`src/rtl/hci_core_cmd_issuer_pkg.sv`:
```
// Shared types for the command issuer: streamer handshake structs, the
// address-generator command word and the issuer FSM state encoding.
package hci_core_cmd_issuer_pkg;

  localparam int unsigned HCI_ADDRGEN_W = 226;

  typedef struct packed {
    logic [31:0] base_addr;
    logic [31:0] tot_len;
    logic [31:0] d0_len;
    logic [31:0] d0_stride;
    logic [31:0] d1_len;
    logic [31:0] d1_stride;
    logic [31:0] d2_stride;
    logic [1:0]  dim_enable_1h;
  } ctrl_addressgen_v3_t;

  typedef struct packed {
    logic                req_start;
    ctrl_addressgen_v3_t addressgen_ctrl;
  } hci_streamer_ctrl_t;

  typedef struct packed {
    logic ready_start;
    logic done;
  } hci_streamer_flags_t;

  typedef enum logic [1:0] {
    IDLE  = 2'd0,
    ISSUE = 2'd1,
    DRAIN = 2'd2,
    DONE  = 2'd3
  } hci_cmd_issuer_state_e;

endpackage

```
`src/rtl/hci_core_outstanding_cnt.sv`:
```
// Saturating up/down counter of commands accepted downstream but not yet
// completed; flags an underflow when a completion arrives with nothing pending.
module hci_core_outstanding_cnt
  import hci_core_cmd_issuer_pkg::*;
#(
  parameter  int unsigned MAX_CNT = 2,
  localparam int unsigned CW      = $clog2(MAX_CNT + 1)
) (
  input  logic          clk_i,
  input  logic          rst_i,
  input  logic          clear_i,
  input  logic          inc_i,
  input  logic          dec_i,
  output logic [CW-1:0] cnt_o,
  output logic          full_o,
  output logic          empty_o,
  output logic          underflow_o
);

  logic [CW-1:0] cnt_q;

  always_comb begin
    full_o      = (cnt_q == CW'(MAX_CNT));
    empty_o     = (cnt_q == '0);
    underflow_o = dec_i & ~inc_i & empty_o;
    cnt_o       = cnt_q;
  end

  // Simultaneous inc and dec cancel; ends are clamped so the count never wraps.
  always_ff @(posedge clk_i or posedge rst_i) begin
    if (rst_i) begin
      cnt_q <= '0;
    end else if (clear_i) begin
      cnt_q <= '0;
    end else if (inc_i & ~dec_i & ~full_o) begin
      cnt_q <= cnt_q + CW'(1);
    end else if (dec_i & ~inc_i & ~empty_o) begin
      cnt_q <= cnt_q - CW'(1);
    end
  end

endmodule

```
`src/rtl/hci_core_cmd_issuer.sv`:
```
// Replays a small programmed table of address-generator commands toward a
// streamer command queue, REPEAT times, and reports run completion.
//
// state | meaning
// IDLE  | table programmable, waiting for start_i
// ISSUE | presenting table[idx], req_start while below outstanding cap
// DRAIN | all commands issued, waiting for outstanding to reach 0
// DONE  | one-cycle done_o pulse, back to IDLE
module hci_core_cmd_issuer
  import hci_core_cmd_issuer_pkg::*;
#(
  parameter  int unsigned NB_CMD          = 4,
  parameter  int unsigned MAX_OUTSTANDING = 2,
  parameter  int unsigned REPEAT_W        = 16,
  localparam int unsigned IW              = (NB_CMD > 1) ? $clog2(NB_CMD) : 1,
  localparam int unsigned OW              = $clog2(MAX_OUTSTANDING + 1)
) (
  input  logic                clk_i,
  input  logic                rst_i,
  input  logic                clear_i,
  input  logic                prog_valid_i,
  output logic                prog_ready_o,
  input  ctrl_addressgen_v3_t prog_ctrl_i,
  input  logic                start_i,
  input  logic [REPEAT_W-1:0] repeat_i,
  output hci_streamer_ctrl_t  ctrl_o,
  input  hci_streamer_flags_t flags_i,
  input  logic                stream_done_i,
  output logic                busy_o,
  output logic                done_o,
  output logic [IW:0]         cmd_cnt_o,
  output logic                err_o
);

  hci_cmd_issuer_state_e state_q, state_d;

  ctrl_addressgen_v3_t table_q [NB_CMD];
  ctrl_addressgen_v3_t cmd_q;
  ctrl_addressgen_v3_t first_cmd;
  logic [IW:0]         cmd_cnt_q;
  logic [IW:0]         eff_cnt;
  logic [IW-1:0]       idx_q;
  logic [IW-1:0]       idx_nxt;
  logic [REPEAT_W-1:0] iter_q;
  logic                err_q;

  logic          prog_fire;
  logic          start_go;
  logic          req_start;
  logic          accept;
  logic          last_idx;
  logic          last_pass;
  logic          out_full;
  logic          out_empty;
  logic          out_underflow;
  logic [OW-1:0] outstanding;
  logic          unused_flags_done;

  assign unused_flags_done = flags_i.done;

  hci_core_outstanding_cnt #(
    .MAX_CNT (MAX_OUTSTANDING)
  ) u_outstanding_cnt (
    .clk_i       (clk_i),
    .rst_i       (rst_i),
    .clear_i     (clear_i),
    .inc_i       (accept),
    .dec_i       (stream_done_i),
    .cnt_o       (outstanding),
    .full_o      (out_full),
    .empty_o     (out_empty),
    .underflow_o (out_underflow)
  );

  always_comb begin
    prog_ready_o = (state_q == IDLE) && (cmd_cnt_q < (IW + 1)'(NB_CMD));
    prog_fire    = prog_valid_i & prog_ready_o;
    // A write landing in the start cycle counts toward the run.
    eff_cnt      = cmd_cnt_q + {{IW{1'b0}}, prog_fire};
    start_go     = (state_q == IDLE) & start_i;
    req_start    = (state_q == ISSUE) & ~out_full;
    accept       = req_start & flags_i.ready_start;
    last_idx     = ({1'b0, idx_q} == (cmd_cnt_q - (IW + 1)'(1)));
    last_pass    = (iter_q == REPEAT_W'(1));
    idx_nxt      = last_idx ? '0 : idx_q + IW'(1);
    first_cmd    = (cmd_cnt_q == '0) ? prog_ctrl_i : table_q[0];
  end

  always_comb begin
    state_d = state_q;
    done_o  = 1'b0;
    case (state_q)
      IDLE: begin
        if (start_i) begin
          state_d = (eff_cnt == '0) ? DONE : ISSUE;
        end
      end
      ISSUE: begin
        if (accept && last_idx && last_pass) begin
          state_d = DRAIN;
        end
      end
      DRAIN: begin
        if (out_empty) begin
          state_d = DONE;
        end
      end
      DONE: begin
        done_o  = 1'b1;
        state_d = IDLE;
      end
      default: state_d = IDLE;
    endcase
  end

  always_ff @(posedge clk_i or posedge rst_i) begin
    if (rst_i) begin
      state_q <= IDLE;
    end else if (clear_i) begin
      state_q <= IDLE;
    end else begin
      state_q <= state_d;
    end
  end

  always_ff @(posedge clk_i or posedge rst_i) begin
    if (rst_i) begin
      for (int i = 0; i < NB_CMD; i++) table_q[i] <= '0;
      cmd_cnt_q <= '0;
    end else if (clear_i) begin
      for (int i = 0; i < NB_CMD; i++) table_q[i] <= '0;
      cmd_cnt_q <= '0;
    end else if (prog_fire) begin
      table_q[cmd_cnt_q[IW-1:0]] <= prog_ctrl_i;
      cmd_cnt_q                  <= cmd_cnt_q + (IW + 1)'(1);
    end
  end

  // cmd_q is preloaded with the next entry so the presented command is a
  // plain register and stays stable while the queue back-pressures.
  always_ff @(posedge clk_i or posedge rst_i) begin
    if (rst_i) begin
      idx_q  <= '0;
      iter_q <= '0;
      cmd_q  <= '0;
    end else if (clear_i) begin
      idx_q  <= '0;
      iter_q <= '0;
      cmd_q  <= '0;
    end else if (start_go && (eff_cnt != '0)) begin
      idx_q  <= '0;
      iter_q <= (repeat_i == '0) ? REPEAT_W'(1) : repeat_i;
      cmd_q  <= first_cmd;
    end else if (accept) begin
      idx_q <= idx_nxt;
      if (last_idx) begin
        iter_q <= iter_q - REPEAT_W'(1);
      end
      cmd_q <= (last_idx && last_pass) ? '0 : table_q[idx_nxt];
    end
  end

  always_ff @(posedge clk_i or posedge rst_i) begin
    if (rst_i) begin
      err_q <= 1'b0;
    end else if (clear_i) begin
      err_q <= 1'b0;
    end else if (out_underflow) begin
      err_q <= 1'b1;
    end
  end

  assign ctrl_o.req_start       = req_start;
  assign ctrl_o.addressgen_ctrl = cmd_q;
  assign busy_o                 = (state_q != IDLE);
  assign cmd_cnt_o              = cmd_cnt_q;
  assign err_o                  = err_q;

endmodule

```
`config.mk`:
```
export PLATFORM = asap7
export DESIGN_NAME = hci_core_cmd_issuer
export DESIGN_NICKNAME = d
export VERILOG_FILES = /design/src/rtl/hci_core_cmd_issuer_pkg.sv /design/src/rtl/hci_core_outstanding_cnt.sv /design/src/rtl/hci_core_cmd_issuer.sv
export SDC_FILE = /design/constraint.sdc
export NUM_CORES = 2
export LEC_CHECK = 0
export ABC_AREA = 1
export BUFFER_PORTS_ARGS = -buffer_cell BUFx4_ASAP7_75t_R
export CORE_MARGIN = 2
export CORE_UTILIZATION = 55
export CORNER = BC
export CTS_CLUSTER_DIAMETER = 8
export CTS_CLUSTER_SIZE = 40
export DETAILED_ROUTE_END_ITERATION = 8
export GPL_TIMING_DRIVEN = 1
export MAX_ROUTING_LAYER = M5
export PLACE_DENSITY = 0.75
export SLEW_MARGIN = 5
export SYNTH_ARGS = -nofsm -noshare
export SYNTH_HDL_FRONTEND = slang
export SYNTH_SLANG_ARGS = --single-unit
```
`constraint.sdc`:
```
# times in ps, capacitances in fF
create_clock -name clk_i -period 2640 [get_ports clk_i]
set_clock_uncertainty 20 [all_clocks]
set_input_delay 396 -clock clk_i [delete_from_list [all_inputs] [get_ports clk_i]]
set_output_delay 396 -clock clk_i [all_outputs]
set_load 0.5 [all_outputs]
```
==> parameters.txt <==
Parameter                              Value

Synth
  Largest family of logic cells by synthesized area    compound AO/OA/AOI/OAI gates
  Proportion of synthesized chip area in sequential cells    0.4466
  Mapped Area    slightly below 1000 µm²
  Gate Count Post-Synth    7376
  Post-synthesis share of cell area spent on and, or, nand and nor gates    0.1910
  Syn. warnings    1
  Count of unique library cells instantiated by Yosys    31
  Number of storage elements in the synthesis netlist    between 1k and 1.5k
  Synthesized-area fraction occupied by adder cells    0
  Syn avg cell area    0.1330 µm²
  Xor and xnor fraction of the mapped netlist area    0.001159
  Complex-gate fraction of the synthesized area    0.2532

STA
  Crit path time final    between 900 and 1000 ps
  Fin Hold WS    roughly 22 ps
  Final count of negative-setup-slack endpoints    0
  Share of the cycle needed by the critical path after routing    0.3467
  Slew margin rel.    0.03331
  Unrepaired setup endpoints after global routing    false
  Number of pins with negative max-slew slack in the final report    0
  Worst slew pin tran    309.3 ps
  Sum of negative setup slack    0 ps
  Fmax achieved    between 1 and 1.5 GHz
  Final hold violation count    0

Clock network
  CTS tree    done
  Clock sink total    between 1k and 1.5k
  Hold_buf cts    0
  Clk Latency, worst-skew pair    91 ps
  Number of buffers inserted by post-CTS setup repair    0
  Level count of the clock H-tree    3
  Clock root buffer    BUFx8
  Post-CTS sizing    0
  TritonCTS Buffers    94
  CTS max path bufs    3
  Clock transition at the registers of the reported paths    12 ps

Floorplan
  Vertical die dimension    about 46 µm
  Die X    46.24 µm
  Core area    1765 µm²
  Std cell rows    155
  Die area    about 2100 µm²
  Initial Utilization    0.5559
  Boundary pin count    484

Global route
  Layer with the highest usage after global routing    M2
  M4 capacity usage during global routing    0.03548
  Pin count of the biggest net entering global routing    roughly 130
  GRT Total Usage    0.1763
  Total congestion overflow    0
  M3 track demand over resource    0.2826
  M2 Use GR    0.3194
  Number of global-route vias before repair    63.89k
  First-pass GRT wire length    37240 µm

Layout
  Antenna diode count    0
  Fraction of layout cells with a size suffix above 1    0.09263
  Number of standard cells in the final layout excluding fillers    9089
  Layout-stage area growth over the synthesis result    13.04%
  Net count reported at finish    a little under 9k

Worst hold path
  Hold path startpoint    iter_q[5]
  Hold Crit Depth    1
  Kind of path behind the tightest hold check    reg -> reg

Power and ir drop
  Cell Pwr Density    2042 nW/µm²
  Portion of total power attributed to the clock network    0.299
  Power Internal    1.224 mW
  Net load switching power    1.041 mW
  IR drop worst, VDD    between 1 and 1.5 mV
  Switching portion of total power    0.4596
  Share of power burned in combinational logic    0.462
  P_leak    526.6 nW
  Sequential cell fraction of total power    0.239
  Total Power    2.265 mW

Route
  WL/cell    about 2.7 µm
  Starting DRT DRC Count    1627
  Number of remaining DRC errors    0
  TritonRoute pass-1 iters    4
  Total Wirelength    approximately 25000 µm
  Number of nets with antenna violations after routing    0
  Overall via count from detail_route    a little over 70k
  Via/cell ratio    7.803

Critical path
  Depth of the most critical reg-to-reg path    12
  Startpoint kind of the worst setup timing path    input pin
  Start of the worst register-to-register path    cmd_cnt_o[1]
  Worst Path Class, Setup    in -> reg
  Arr. time, crit path    963 ps
  Critical-path maximum fanout    55
  Worst path required time    2687 ps
  Crit path from    prog_valid_i
  Category of the worst setup path capture point    flip-flop

Place
  IO Port Bufs    slightly below 500
  Number of placed instances with taps included    8907
  Global placement routability congestion    0.6184
  Placed wire-length estimate    14240 µm

Flow run
  Number of maximum-capacitance constraint violations    0

Status
  Status    finished clean
==> flip-flops by register name (all words and copies together) (netlist names) <==
register	cells
table_q	904
ctrl_o	226
iter_q	16
cmd_cnt_o	3
idx_q	2
state_q	2
u_outstanding_cnt.cnt_o	2
err_o	1
==> metrics by stage <==
step / setup WS [ps] / util / instance area (µm²)
floorplan: 1101 / - / 1032
global placement: 1625 / 0.5994 / 1058
detailed placement: 1619 / 0.5995 / 1058
CTS: 1720 / 0.6273 / 1107
global route: 1731 / 0.6284 / 1109
finish: 1725 / 0.6284 / 1109
==> per-layer routing <==
| layer | part of all wire | wire length, µm |
|---|---|---|
| M7 | 0 | 0 |
| M6 | 0 | 0 |
| M2 | 0.32 | 7983 |
| M3 | 0.50 | 12370 |
| M4 | 0.15 | 3795 |
| M5 | 0.025 | 608 |
==> cells in the mapped netlist <==
| master | count | area (µm²) |
|---|---|---|
| TIEHIx1 | 1 | 0.04374 |
| BUFx4f | 7 | 0.8165 |
| BUFx8 | 3 | 0.5249 |
| OAI21x1 | 242 | 28.23 |
| AND2x2 | 12 | 1.050 |
| AND5x1 | 1 | 0.1166 |
| BUFx6f | 20 | 2.916 |
| NAND2x2 | 1 | 0.1458 |
| AO21x1 | 242 | 21.17 |
| DFFASRHQNx1 | 1156 | 438.2 |
| AO32x1 | 226 | 26.36 |
| OA211x2 | 1 | 0.1166 |
| BUFx2 | 514 | 37.47 |
| XNOR2x2 | 1 | 0.1604 |
| AND4x1 | 5 | 0.5103 |
| NAND3x1 | 4 | 0.6415 |
| OR3x1 | 1 | 0.08748 |
| AOI21x1 | 691 | 80.60 |
| NOR3x1 | 3 | 0.4811 |
| INVx2 | 4 | 0.2333 |
| XOR2x1 | 1 | 0.1750 |
| AO22x1 | 678 | 88.97 |
| XOR2x2 | 5 | 0.8019 |
| AND3x1 | 242 | 21.17 |
| INVx1 | 1388 | 60.71 |
| OA21x2 | 15 | 1.531 |
| OR4x1 | 8 | 0.8165 |
| NOR2x1 | 480 | 41.99 |
| NAND2x1 | 1376 | 120.4 |
| OAI22x1 | 10 | 1.458 |
| BUFx3 | 38 | 3.324 |
==> kinds of logic after synthesis <==
group	count (synthesis)
XOR/XNOR	7
AND/OR/NAND/NOR	2133
other	1
buffers and inverters	1974
AO/OA/AOI/OAI	2105
flip-flops	1156
==> layout make-up <==
type,count,area (µm²)
Multi-Input combinational cell,4245,437.9
Clock buffer,99,29.80
Timing Repair Buffer,576,61.02
Inverter,1392,61.08
Tap cell,388,11.31
Fill cell,8938,655.8
Sequential cell,1156,438.2
Clock inverter,77,19.25
Tie cell,1156,50.56
==> power groups by stage <==
stage / clock (mW) / combinational, mW / sequential, mW
global placement: 0 / 1.01 / 0.550
CTS: 0.679 / 1.02 / 0.542
floorplan: 0 / 0.849 / 0.551
global route: 0.701 / 1.08 / 0.545
finish: 0.678 / 1.05 / 0.541
detailed placement: 0 / 1.02 / 0.551
==> critical path, stage by stage <==
cell,delay (ps)
BUFx4,17
AO21x2,49
NAND2x2,79
INVx2,50
AOI21x1,62
BUFx6f,35
BUFx6f,49
BUFx3,65
AOI21x1,25
OAI21x1,13
==> worst paths after layout <==
path	endpoint	slack [ps]
setup / recovery	ctrl_o[78]	1725
setup reg to reg	ctrl_o[78]	1931
hold / removal	iter_q[5]	22
max in group asynchronous	table_q[574]	1968
min in group asynchronous	table_q[527]	297
hold reg to reg	iter_q[5]	22
==> cell usage in the layout (no fill, tap or decap), drive strengths merged <==
master     netlist  routed
INV           1392    1421
OAI22           10      10
AO32           226     226
NAND3            4       4
OR3              1       1
NOR2           480     480
AND2            12      12
XNOR2            1       1
DFFASRHQN     1156    1156
TIEHI            1    1156
XOR2             6       6
OA21            15      15
OA211            1       1
NOR3             3       3
AO22           678     678
AND5             1       1
NAND2         1377    1377
AO21           242     242
OR4              8       8
AND3           242     242
OAI21          242     242
BUF            582     675
AOI21          691     691
CKINVDC          0      48
AND4             5       5
Note: power is estimated with default switching activity, not from simulation.
